===== src/rtl/uart_cmd_ctrl.sv =====
// uart_cmd_ctrl: command sequencer between the UART RX/TX FIFOs and the
// stopwatch/watch core. Pops one ASCII byte at a time, decodes it into
// control levels/pulses and answers with an echo or a NAK byte.
//
// Ports
//   clk, rst          clock, synchronous active-high reset
//   rx_empty/rx_rdata RX FIFO status and read data (valid cycle after rx_rd)
//   rx_rd             RX FIFO pop strobe (combinational from state, IDLE only)
//   tx_full           TX FIFO full flag
//   tx_wr/tx_wdata    TX FIFO push strobe (combinational from state, SEND only)
//                     and registered response byte
//   run_o, mode_o     levels toggled by 'R' / 'M'
//   clear_o, up_o,    one-cycle pulses for 'C' / 'U' / 'D'
//   down_o
//   err_cnt           saturating count of unrecognised bytes
module uart_cmd_ctrl #(
  parameter bit         ECHO_EN   = 1'b1,
  parameter logic [7:0] NAK_CHAR  = 8'h3F,
  parameter bit         CASE_FOLD = 1'b1
) (
  input  logic       clk,
  input  logic       rst,
  input  logic       rx_empty,
  input  logic [7:0] rx_rdata,
  output logic       rx_rd,
  input  logic       tx_full,
  output logic       tx_wr,
  output logic [7:0] tx_wdata,
  output logic       run_o,
  output logic       mode_o,
  output logic       clear_o,
  output logic       up_o,
  output logic       down_o,
  output logic [7:0] err_cnt
);

  localparam logic [1:0] S_IDLE   = 2'd0;
  localparam logic [1:0] S_FETCH  = 2'd1;
  localparam logic [1:0] S_DECODE = 2'd2;
  localparam logic [1:0] S_SEND   = 2'd3;

  localparam logic [7:0] CH_R = 8'h52;
  localparam logic [7:0] CH_M = 8'h4D;
  localparam logic [7:0] CH_C = 8'h43;
  localparam logic [7:0] CH_U = 8'h55;
  localparam logic [7:0] CH_D = 8'h44;

  logic [1:0] state_q, state_d;
  logic [7:0] cmd_q, cmd_d;
  logic [7:0] resp_q, resp_d;
  logic       run_q, run_d;
  logic       mode_q, mode_d;
  logic       clear_q, clear_d;
  logic       up_q, up_d;
  logic       down_q, down_d;
  logic [7:0] err_q, err_d;

  logic [7:0] folded;
  logic       is_valid;

  // Case fold touches only 'a'..'z'; everything else passes unchanged.
  always_comb begin
    folded = cmd_q;
    if (CASE_FOLD && (cmd_q >= 8'h61) && (cmd_q <= 8'h7A)) begin
      folded = cmd_q - 8'h20;
    end
  end

  assign is_valid = (folded == CH_R) || (folded == CH_M) || (folded == CH_C) ||
                    (folded == CH_U) || (folded == CH_D);

  // FIFO strobes depend only on state and flags so the pop/push happens in
  // the same cycle the decision is made; both are suppressed while in reset.
  assign rx_rd    = !rst && (state_q == S_IDLE) && !rx_empty;
  assign tx_wr    = !rst && (state_q == S_SEND) && !tx_full;
  assign tx_wdata = resp_q;

  assign run_o   = run_q;
  assign mode_o  = mode_q;
  assign clear_o = clear_q;
  assign up_o    = up_q;
  assign down_o  = down_q;
  assign err_cnt = err_q;

  // Next-state and registered-output logic.
  always_comb begin
    state_d = state_q;
    cmd_d   = cmd_q;
    resp_d  = resp_q;
    run_d   = run_q;
    mode_d  = mode_q;
    clear_d = 1'b0;
    up_d    = 1'b0;
    down_d  = 1'b0;
    err_d   = err_q;

    case (state_q)
      S_IDLE: begin
        if (!rx_empty) state_d = S_FETCH;
      end
      S_FETCH: begin
        cmd_d   = rx_rdata;
        state_d = S_DECODE;
      end
      S_DECODE: begin
        case (folded)
          CH_R:    run_d   = !run_q;
          CH_M:    mode_d  = !mode_q;
          CH_C:    clear_d = 1'b1;
          CH_U:    up_d    = 1'b1;
          CH_D:    down_d  = 1'b1;
          default: if (err_q != 8'hFF) err_d = err_q + 8'd1;
        endcase
        resp_d  = is_valid ? folded : NAK_CHAR;
        state_d = (is_valid && !ECHO_EN) ? S_IDLE : S_SEND;
      end
      S_SEND: begin
        if (!tx_full) state_d = S_IDLE;
      end
      default: state_d = S_IDLE;
    endcase
  end

  // State and output registers.
  always_ff @(posedge clk) begin
    if (rst) begin
      state_q <= S_IDLE;
      cmd_q   <= 8'h00;
      resp_q  <= 8'h00;
      run_q   <= 1'b0;
      mode_q  <= 1'b0;
      clear_q <= 1'b0;
      up_q    <= 1'b0;
      down_q  <= 1'b0;
      err_q   <= 8'h00;
    end else begin
      state_q <= state_d;
      cmd_q   <= cmd_d;
      resp_q  <= resp_d;
      run_q   <= run_d;
      mode_q  <= mode_d;
      clear_q <= clear_d;
      up_q    <= up_d;
      down_q  <= down_d;
      err_q   <= err_d;
    end
  end

endmodule


===== config.mk =====
export PLATFORM = ihp-sg13g2
export DESIGN_NAME = uart_cmd_ctrl
export DESIGN_NICKNAME = d
export VERILOG_FILES = /design/src/rtl/uart_cmd_ctrl.sv
export SDC_FILE = /design/constraint.sdc
export NUM_CORES = 1
export LEC_CHECK = 0
export ABC_CLOCK_PERIOD_IN_PS = 1600
export BUFFER_PORTS_ARGS = -buffer_cell sg13g2_buf_1
export CAP_MARGIN = 5
export CORE_UTILIZATION = 28
export DETAILED_ROUTE_END_ITERATION = 12
export PLACE_DENSITY = 0.46
export SLEW_MARGIN = 20
export SYNTH_ARGS = -nofsm -noshare
export SYNTH_HDL_FRONTEND = slang
export SYNTH_SLANG_ARGS = --single-unit

===== constraint.sdc =====
create_clock -name clk -period 1.6 [get_ports clk]
set_clock_uncertainty 0.15 [all_clocks]
set_input_delay 0 -clock clk [delete_from_list [all_inputs] [get_ports clk]]
set_output_delay 0 -clock clk [all_outputs]
set_load 0.02 [all_outputs]

-- Word-level counts from Yosys, hierarchy flattened
Index checks and enable logic that the tools add are counted.
- register bits: 31
- input port bits: 12
- output and inout port bits: 23
- word-level logic and storage cells: 55
- add/subtract/negate cells: 2
- magnitude comparators: 2
- equality and inequality tests: 11
- mux-type cells: 8
- bitwise operators: 2
- reduce and logical (&&, ||, !) cells: 21
- operators by type and width (kind ; count):
    8-bit by 7-bit == test with 1-bit output (second input constant) ; 5
    8-bit two-way mux ; 2
    8-bit by 1-bit adder with 8-bit output (second input constant) ; 1
    8-bit by 7-bit greater-or-equal comparator with 1-bit output (second input constant) ; 1
    8-bit by 7-bit <= comparator with 1-bit output (second input constant) ; 1
    8-bit != test (second input constant) ; 1
    2-bit case mux with 4 select lines ; 1
    8-bit by 6-bit subtractor with 8-bit output (second input constant) ; 1
    2-bit AND reduction ; 3
    1-bit logical AND ; 5
    1-bit logical NOT ; 5
    5-bit OR reduction ; 1
    2-bit == test (second input constant) ; 2
    1-bit logical OR ; 4
    2-bit two-way mux ; 2
    2-bit != test (second input constant) ; 2
    1-bit two-way mux ; 3
    3-bit AND reduction ; 1
    2-bit by 1-bit == test with 1-bit output (second input constant) ; 1
    2-bit logical NOT ; 1
    1-bit inverter ; 2
    2-bit OR reduction ; 1

-- Depth between registers and ports, before layout
Gate-level depths: netlist of run 1.
- depth in word-level cells: 9
- gate-level depth with buffers: 6
- mapped depth without buffers: 5

-- Least setup slack after synthesis of run 1
OpenSTA, ideal clock, no wires.
- kind: register to register
- start: reg cmd_q[0]
- end: reg err_q[2], in the netlist err_cnt[2]
- library setup time: 118 ps
- arrival: 1105 ps
- required time: 1332 ps
- setup slack: 227 ps
- stages on the path, launching flop included: 7
- path buffers: 1
- cells stage by stage: dfrbpq_1 xor2_1 mux2_1 a221oi_1 buf_2 nand4_1 mux2_1
- longest elaborated chain between the ends: 7
- ends and longest elaborated chain (element ; RTL line ; RTL):
    from (decl) ; 49 ; logic [7:0] cmd_q, cmd_d;
    from (signal assigned) ; 138 ; cmd_q <= cmd_d;
    8-bit by 7-bit greater-or-equal comparator with 1-bit output or 8-bit by 7-bit <= comparator with 1-bit output (tied branches) ; 64 ; if (CASE_FOLD && (cmd_q >= 8'h61) && (cmd_q <= 8'h7A)) begin
    1-bit logical AND ; 64 ;
    8-bit two-way mux (*) ; 64 ;
    8-bit by 7-bit == test with 1-bit output ; 106 ; case (folded)
    5-bit OR reduction (no source line) (*) ; - ;
    1-bit inverter (no source line) (*) ; - ;
    3-bit AND reduction (no source line) (*) ; - ;
    to (signal assigned) ; 145 ; err_q <= err_d;
    to (decl) ; 56 ; logic [7:0] err_q, err_d;
Mark *: on every way between the ends. The rest lies on a longest branch, timed or not.
A chain may end at the register's enable or synchronous reset.

-- Worst setup path in the final report of run 1
- start: reg cmd_q[4]
- end: reg err_q[5], in the netlist err_cnt[5]
The elaborated chain is that of the path after synthesis.

==> results of run 1 <==
-- area by class of cell --
type	instances	area, µm²	area share
sequential	30	1470	0.401
multi-input combinational	130	1240	0.337
timing repair buffer	59	566	0.154
tie	31	225	0.0614
clock buffer	9	131	0.0356
inverter	5	27.2	0.00743
clock inverter	2	10.9	0.00297
-- power by group through the flow --
stage	clock (mW)	sequential (mW)	combinational, mW
floorplan	0	1.10	0.0891
global placement	0	1.10	0.142
detailed placement	0	1.10	0.143
CTS	0.406	1.08	0.166
global route	0.439	1.09	0.186
finish	0.387	1.08	0.164
-- per-stage QoR --
stage / instance area, µm² / instances / setup slack [ns] / power (mW) / hold WS [ns]
floorplan: 3020 / 204 / 0.227 / 1.19 / -0.0879
global placement: 3270 / 240 / 0.207 / 1.24 / 0.0182
detailed placement: 3270 / 240 / 0.165 / 1.24 / 0.0233
CTS: 3660 / 266 / 0.119 / 1.66 / 0.0575
global route: 3670 / 266 / 0.00157 / 1.71 / 0.0607
finish: 3670 / 266 / 0.148 / 1.63 / 0.0475
-- worst register-to-register path, stage by stage (launching register included) --
cell	delay (ns)
dfrbpq_1	0.19
xor2_1	0.12
mux2_1	0.19
a221oi_1	0.25
buf_1	0.23
nand3_1	0.11
a21oi_1	0.08
-- cells in the final DEF (no fill, tap or decap) --
cell / netlist / routed
a21o_1: 5 / 5
a21oi_1: 18 / 18
a221oi_1: 3 / 3
a22oi_1: 1 / 1
and2_1: 2 / 2
and3_1: 1 / 1
and4_1: 3 / 3
buf_1: 6 / 43
buf_2: 2 / 1
buf_4: 0 / 9
dfrbpq_1: 30 / 30
dlygate4sd3_1: 0 / 15
inv_1: 5 / 7
mux2_1: 4 / 4
nand2_1: 24 / 24
nand2b_1: 6 / 6
nand3_1: 10 / 10
nand3b_1: 1 / 1
nand4_1: 2 / 2
nor2_1: 15 / 15
nor2b_1: 10 / 9
nor2b_2: 1 / 2
nor3_1: 7 / 7
nor4_1: 2 / 2
o21ai_1: 7 / 7
or2_1: 5 / 5
tiehi: 1 / 30
tielo: 1 / 1
xor2_1: 3 / 3
-- sequential cells by signal, indices dropped and copies added (netlist names) --
register / count
cmd_q: 8
err_cnt: 8
tx_wdata: 7
state_q: 2
clear_o: 1
down_o: 1
mode_o: 1
run_o: 1
up_o: 1
-- worst paths after layout --
kind         cells past startpoint          end   startpoint
max                              6   err_cnt[5]     cmd_q[4]
min                              3     cmd_q[2]          rst
max reg2reg                      6   err_cnt[5]     cmd_q[4]
min reg2reg                      2  tx_wdata[5]  tx_wdata[5]
-- routing by layer --
layer | vias up | track usage
Metal1 | 776 | -
Metal2 | 603 | 0.119
Metal3 | 19 | 0.0711
Metal4 | 0 | 0
Metal5 | - | 0
-- logic make-up (layout without fill, tap and decap cells) --
kind of cell    count (synthesis)  in the layout  share of synthesized area
flops                          30             30                      0.524
mux                             4              4                     0.0259
simple gates                   89             89                      0.275
other cells                     2             31                    0.00517
buf+inv                        13             75                     0.0317
compound gates                 34             34                      0.123
xor+xnor                        3              3                     0.0155
-- what timing repair did --
item | CTS | global route
gates resized for setup | 0 | 1
endpoints found under the hold margin | 10 | 0
endpoints found under the setup margin | 0 | 1
hold buffers | 15 | 0
setup buffers | 0 | 0
==> key figures, run 1 <==
Status
  • Status: complete, no violations

Detailed routing
  • DRT antenna net count: 0
  • Drt wl/cell: 20.9 µm
  • WL Metal4: 104 µm
  • Initial drt markers: 41
  • DRT Wirelength: 5560 µm
  • DRT Metal2 WL: 3040 µm
  • DRT Pass-1 Iters: 6
  • Vias per inst: 5.26
  • Top layer in use: Metal4
  • DRC: 0
  • Via count: 1,398
  • Wire length on Metal3: 2420 µm

Synthesis
  • Area contributors post-synth: dfrbpq_1, nand2_1, a21oi_1, nor2_1, nand3_1
  • Yosys reg bits: 30
  • Post-synth top cells: dfrbpq_1, nand2_1, a21oi_1
  • Synth top area share: 0.524
  • Netlist cell types: 27
  • Synth area leader: dfrbpq_1
  • Syn avg cell area: 16.0 µm²
  • Ys Warns: 1
  • Sequential fraction of the synthesis area: 0.524
  • Synth Cell Area: 2810 µm²
  • Most frequent cell after synthesis: dfrbpq_1
  • Synth Instances: 175
  • Synth Flop Type: dfrbpq_1

Finish
  • Fillers: 662
  • Synth-to-layout area growth: 30.7%
  • Ratio of cells with drive above 1 in the final layout: 0.0451
  • Antenna diode instance count: 0
  • # nets final: 278
  • Fin util: 0.375

Power
  • Worst VDD drop: 3010 µV
  • Pint: 1.35 mW
  • Power Density: 446 nW/µm²
  • Comb pwr share: 0.100
  • Sw frac: 0.176
  • Clock power frac: 0.237
  • Psw: 0.288 mW
  • Sequential Power Share: 0.663
  • Pleak: 388 nW

Die
  • Die X: 135 µm
  • Core Area: 9770 µm²
  • # rows: 26
  • Full die area: 18,200 µm²
  • Starting Density: 0.287
  • # IOs: 35
  • Number of well taps: 0
  • Die Y: 135 µm

Clocking
  • CTS Buffer Depth: 2
  • Worst-Skew Late Latency: 0.22 ns
  • CTS H-tree depth: 3
  • Clock edge transition at the registers on the reported setup and hold paths: 0.04 ns
  • CTS Sinks: 30
  • Root buffer cell: buf_4
  • CTS buffer count: 9
  • CTS tree: built

Setup path
  • Crit Path Class: reg -> reg
  • WP buf/inv: 1
  • CP required: 1.54 ns
  • CP peak stage delay: 0.25 ns
  • R2r setup slk: 0.15 ns
  • Crit path max-delay family: compound AO/OA/AOI/OAI gates
  • Slowest CP cell: a221oi_1
  • CP endpoint kind: flop
  • Arrival time worst endpoint: 1.40 ns
  • Cell Chain, Critical Path: xor2_1 -> mux2_1 -> a221oi_1 -> buf_1 -> nand3_1 -> a21oi_1
  • Crit-path max FO: 8
  • Crit path launch type: flop

Placed design
  • Port Buf Inserts: 33
  • Post-detail-place hpwl: 4320 µm
  • Routability congestion estimate from global placement: 0.464

GRT
  • Antenna violations before repair: 0
  • Vias in the first global route: 1,466
  • Largest net degree at the start of global routing: 9
  • Total GRT Usage: 0.0461
  • Grt ovf: 0
  • Global-route wire length before repair: 9040 µm

Run
  • Max-Cap Viols: 0

STA
  • RSZ-0062 raised after global routing: no
  • Post-layout min period: 1.45 ns
  • Worst-margin pin slew: 0.272 ns
  • Worst slew margin: 0.892
  • Fmax: 689 MHz
  • Max Transition Viols Final: 0
  • Setup violators final: 0
  • Hold Violations, Final: 0
  • Crit share post-route: 0.908
  • Max-fanout violation count: 0
  • Setup TNS: 0 ns

Hold path
  • Hold crit path type: in -> reg
(Power assumes the default switching activity.)
==> run 2: changes to the inputs <==
Settings changed: BUFFER_PORTS_ARGS -buffer_cell sg13g2_buf_1 to unset, DONT_BUFFER_PORTS set to 1, PLACE_DENSITY 0.46 to 0.42, REMOVE_ABC_BUFFERS set to 1.
==> key figures, run 2 (same netlist as run 1, synthesis figures left out) <==
Finish
  • Ratio of cells with drive above 1 in the final layout: 0.0470 (+0.00190)
  • Synth-to-layout area growth: 21.3%
  • Final Instance Area: 3400 µm² (-7.2%)
  • Fillers: 650 (-1.8%)
  • Most frequent cells in the layout: dfrbpq_1, tiehi, nand2_1, a21oi_1, nor2_1
  • Antenna diode instance count: 0 (unchanged)
  • Post-route insts no fill: 234 (-12%)
  • # nets final: 246 (-12%)
  • Area occupied by registers: 1470 µm² (unchanged)
  • Area of the multi-input gates: 1230 µm² (-0.29%)

Clocking
  • CTS buffer count: 9 (unchanged)
  • CTS Hold Buffers Added: 12 (-3)
  • Root buffer cell: buf_4
  • Setup Fix Bufs, Post-CTS: 0 (unchanged)
  • Post-CTS sizing: 0 (unchanged)
  • CTS Sinks: 30 (unchanged)
  • CTS tree: built
  • Worst-Skew Late Latency: 0.22 ns (about the same)
  • CTS Buffer Depth: 2 (unchanged)
  • CTS H-tree depth: 3 (unchanged)
  • Clock edge transition at the registers on the reported setup and hold paths: 0.04 ns (about the same)

Placed design
  • Routability congestion estimate from global placement: 0.479 (+3.2%)
  • Placed Instances: 206 (-14%)
  • Placement-stage worst setup slack: 0.170 ns (+0.00512 ns)
  • Area of placed instances: 3030 µm² (-7.5%)
  • Port Buf Inserts: 0 (-100%)
  • Post-detail-place hpwl: 4170 µm (-3.6%)

Hold path
  • Hold crit path type: in -> reg

Detailed routing
  • Via count: 1,285 (-8.1%)
  • Drt wl/cell: 23.8 µm (+14%)
  • DRT Wirelength: 5580 µm (+0.27%)
  • Vias per inst: 5.49 (+4.5%)
  • DRT Pass-1 Iters: 4 (-2)
  • DRT Metal2 WL: 2990 µm (-1.6%)
  • DRC: 0 (unchanged)
  • WL Metal4: 52 µm (-50%)
  • DRT antenna net count: 0 (unchanged)
  • Wire length on Metal3: 2530 µm (+4.8%)
  • Initial drt markers: 72 (+76%)

Die
  • # IOs: 35 (unchanged)
  • Core Area: 9770 µm² (unchanged)
  • Full die area: 18,200 µm² (unchanged)
  • Starting Density: 0.287 (unchanged)
  • # rows: 26 (unchanged)
  • Die X: 135 µm (unchanged)
  • Number of well taps: 0 (unchanged)
  • Die Y: 135 µm (unchanged)

STA
  • Worst-margin pin slew: 0.430 ns (+0.159 ns)
  • Setup violators final: 0 (unchanged)
  • Max Transition Viols Final: 0 (unchanged)
  • Fmax: 673 MHz (-2.3%)
  • Setup TNS: 0 ns (unchanged)
  • Worst slew margin: 0.828 (-0.0633)
  • Post-route setup slack: 0.113 ns (-0.0344 ns)
  • Hold_ws: 0.106 ns (+0.0584 ns)
  • RSZ-0062 raised after global routing: no
  • Hold Violations, Final: 0 (unchanged)
  • Post-layout min period: 1.49 ns (+0.0344 ns)
  • Max-fanout violation count: 0 (unchanged)
  • Crit share post-route: 0.929 (+0.0215)

Run
  • Max-Cap Viols: 0 (unchanged)

GRT
  • Largest net degree at the start of global routing: 29 (+20)
  • Global-route wire length before repair: 8480 µm (-6.2%)
  • Grt ovf: 0 (unchanged)
  • Total GRT Usage: 0.0445 (-0.00158)
  • Antenna violations before repair: 0 (unchanged)
  • Vias in the first global route: 1,293 (-12%)

Setup path
  • CP peak stage delay: 0.25 ns (about the same)
  • Arrival time worst endpoint: 1.43 ns (+0.03 ns)
  • Crit Path Class: reg -> reg
  • Crit path max-delay family: buffers and inverters
  • Cell Chain, Critical Path: xor2_1 -> mux2_1 -> a221oi_1 -> buf_2 -> buf_1 -> nand3_1 -> a21oi_1
  • Slowest CP cell: dfrbpq_1
  • WP buf/inv: 2 (+1)
  • Crit path launch type: flop
  • CP endpoint kind: flop
  • Crit-path max FO: 8 (unchanged)
  • CP required: 1.55 ns (about the same)

Power
  • Worst VDD drop: 3630 µV (+20%)
  • Pleak: 407 nW (+4.9%)
  • Power Density: 476 nW/µm² (+6.8%)

Status
  • Status: complete, no violations
## run 2: changes by cell type in the layout (fill, tap and decap cells not counted), sizes merged
cell         change
buf             -29
dlygate4sd3      -3
## run 2: power by group
part	switching, mW	internal, mW
logic	0.0710	0.0588
registers	0.0348	1.06
clock network	0.183	0.209
total	0.289	1.33
## run 2: layer usage
metal / track usage / up-vias / part of all wire
Metal2: 0.114 / 567 / 0.54
Metal4: 0 / 0 / 0.0093
Metal3: 0.0691 / 8 / 0.45
Metal5: 0 / - / 0
Metal1: - / 710 / -
## run 2: worst register-to-register path: cells and delay by family, from the launching register on
family	cells	stage delay, ns
DFF	1	0.25
and+or+nand+nor	1	0.09
buffers and inverters	2	0.28
AOI/OAI and AO/OA	2	0.25
muxes	1	0.19
xor gates and xnor gates	1	0.15
## run 2: worst paths after layout
path,from,to,slack (ns),cells after the start
setup / recovery,cmd_q[0],err_cnt[0],0.11,7
hold / removal,rx_rdata[5],cmd_q[5],0.11,3
setup reg to reg,cmd_q[0],err_cnt[0],0.11,7
hold reg to reg,cmd_q[7],cmd_q[7],0.17,2
## run 2: final cells by class
cell class / count / area share
sequential: 30 / 0.432
multi-input combinational: 130 / 0.362
timing repair buffer: 27 / 0.0901
tie: 31 / 0.0661
clock buffer: 9 / 0.0384
inverter: 5 / 0.00800
clock inverter: 2 / 0.00320
## run 2: stage by stage
stage                     total power [mW]  utilization
final                                 1.62        0.348
after floorplan                       1.18            -
after global routing                  1.69        0.348
after detailed placement              1.21        0.310
after CTS                             1.64        0.345
after global placement                1.21        0.310
==> run 3: changes to the inputs <==
Settings changed: CORE_UTILIZATION 28 to 60, PLACE_DENSITY 0.42 to 0.79.
==> key figures, run 3 (same netlist as run 1, synthesis figures left out) <==
Placed design
  • Post-detail-place hpwl: 3970 µm (-4.7%)
  • Port Buf Inserts: 0 (unchanged)
  • Routability congestion estimate from global placement: 0.494 (+3.0%)
  • Placed Instances: 205 (-0.49%)

Run
  • Max-Cap Viols: 0 (unchanged)

Detailed routing
  • Wire length on Metal3: 2200 µm (-13%)
  • Drt wl/cell: 23.8 µm (about the same)
  • WL Metal4: 249 µm (+380%)
  • DRT Metal2 WL: 3060 µm (+2.3%)
  • Initial drt markers: 144 (+100%)
  • Via count: 1,369 (+6.5%)
  • DRC: 0 (unchanged)
  • DRT Pass-1 Iters: 4 (unchanged)
  • Vias per inst: 5.90 (+7.5%)
  • DRT Wirelength: 5530 µm (-0.88%)
  • DRT antenna net count: 0 (unchanged)

Clocking
  • CTS Buffer Depth: 2 (unchanged)
  • Root buffer cell: buf_2
  • Worst-Skew Late Latency: 0.24 ns (+0.02 ns)
  • CTS Sinks: 30 (unchanged)
  • CTS tree: built
  • CTS buffer count: 9 (unchanged)
  • CTS H-tree depth: 3 (unchanged)
  • Setup Fix Bufs, Post-CTS: 0 (unchanged)
  • Clock edge transition at the registers on the reported setup and hold paths: 0.06 ns (+0.02 ns)

Setup path
  • Cell Chain, Critical Path: xor2_1 -> mux2_1 -> a221oi_1 -> buf_2 -> nand4_1 -> mux2_1
  • Crit path launch type: flop
  • Slowest CP cell: dfrbpq_1
  • Crit path top cell by count: mux2_1
  • WP buf/inv: 1 (-1)
  • CP required: 1.57 ns (+0.02 ns)
  • Crit path max-delay family: multiplexers
  • CP endpoint kind: flop
  • Arrival time worst endpoint: 1.46 ns (+0.03 ns)
  • CP peak stage delay: 0.24 ns (about the same)
  • Crit Path Class: reg -> reg
  • R2R Path Start: cmd_q[4]
  • Crit path launch: cmd_q[4]
  • Crit-path max FO: 6 (-2)

Finish
  • Antenna diode instance count: 0 (unchanged)
  • Most common cell after layout, fill and taps aside: tiehi
  • Ratio of cells with drive above 1 in the final layout: 0.0560 (+0.00903)
  • Area of the multi-input gates: 1230 µm² (unchanged)
  • Post-route insts no fill: 232 (-0.85%)
  • Fillers: 179 (-72%)
  • Area occupied by registers: 1470 µm² (+0.12%)
  • # nets final: 244 (-0.81%)
  • Most frequent cells in the layout: tiehi, dfrbpq_1, nand2_1, a21oi_1, nor2_1
  • Synth-to-layout area growth: 19.1%

GRT
  • Total GRT Usage: 0.0762 (+0.0316)
  • Global-route wire length before repair: 8810 µm (+3.9%)
  • Vias in the first global route: 1,328 (+2.7%)
  • Antenna violations before repair: 0 (unchanged)
  • Grt ovf: 0 (unchanged)
  • Largest net degree at the start of global routing: 29 (unchanged)

Die
  • Die X: 103 µm (-23%)
  • Core Area: 4350 µm² (-55%)
  • Starting Density: 0.645 (+0.358)
  • Full die area: 10,700 µm² (-41%)
  • Number of well taps: 0 (unchanged)
  • Die Y: 103 µm (-23%)
  • # IOs: 35 (unchanged)
  • # rows: 17 (-35%)

Power
  • Pleak: 81.2 nW (-80%)
  • Worst VDD drop: 2810 µV (-22%)
  • Power Density: 451 nW/µm² (-5.2%)

STA
  • Max Transition Viols Final: 0 (unchanged)
  • RSZ-0062 raised after global routing: no
  • Max-fanout violation count: 0 (unchanged)
  • Crit share post-route: 0.929 (about the same)
  • Setup TNS: 0 ns (unchanged)
  • Worst-margin pin slew: 0.423 ns (-0.00720 ns)
  • Post-layout min period: 1.49 ns (+0.000455 ns)
  • Hold Violations, Final: 0 (unchanged)
  • Setup violators final: 0 (unchanged)
  • Worst slew margin: 0.831 (+0.00287)
  • Fmax: 672 MHz (about the same)

Hold path
  • Hold crit path type: in -> reg
  • Hold wc startpoint: rx_rdata[6]

Status
  • Status: complete, no violations
-- run 3: area by class of cell --
class                      instances  share of cell area
tie                               31              0.0673
timing repair buffer              25              0.0879
clock inverter                     2             0.00326
multi-input combinational        130               0.369
inverter                           5             0.00814
sequential                        30               0.440
clock buffer                       9              0.0244
-- run 3: metrics by stage --
step	utilization	hold WS, ns	setup slack, ns	total power, mW	instance area [µm²]
2_1_floorplan	-	-0.0973	0.0548	1.18	2950
3_3_place_gp	0.694	-0.0873	0.182	1.20	3020
3_5_place_dp	0.694	-0.0855	0.107	1.21	3020
4_1_cts	0.761	0.0892	0.0690	1.50	3310
5_1_grt	0.768	0.0723	0.0182	1.57	3340
6_report	0.768	0.0899	0.113	1.51	3340
-- run 3: timing repair --
item,4_1_cts,5_1_grt
setup endpoints to repair,0,4
hold buffers,12,0
endpoints found under the hold margin,32,0
resized for setup,0,3
-- run 3: worst paths after layout --
check,to,slack [ns],cells past startpoint
worst max register to register,err_cnt[2],0.11,6
worst max-delay path,err_cnt[2],0.11,6
worst min-delay path,cmd_q[6],0.09,3
worst min register to register,cmd_q[5],0.17,2
-- run 3: power by group --
| group | total, mW | switching [mW] | internal (mW) |
|---|---|---|---|
| combinational | 0.129 | 0.0710 | 0.0579 |
| clock | 0.282 | 0.169 | 0.114 |
| sequential | 1.10 | 0.0376 | 1.06 |
| total | 1.51 | 0.277 | 1.23 |
-- run 3: tightest hold or removal path, delay by kind of cell --
kind | cells | cell delay (ns)
AOI/OAI and AO/OA | 1 | 0.05
buffers and inverters | 1 | 0.36
and+or+nand+nor | 1 | 0.04
-- run 3: per-layer routing --
layer,vias to the layer above,GRT usage,part of all wire
Metal1,702,-,-
Metal5,-,0,0.0027
Metal2,625,0.216,0.55
Metal3,40,0.104,0.40
Metal4,2,0,0.045
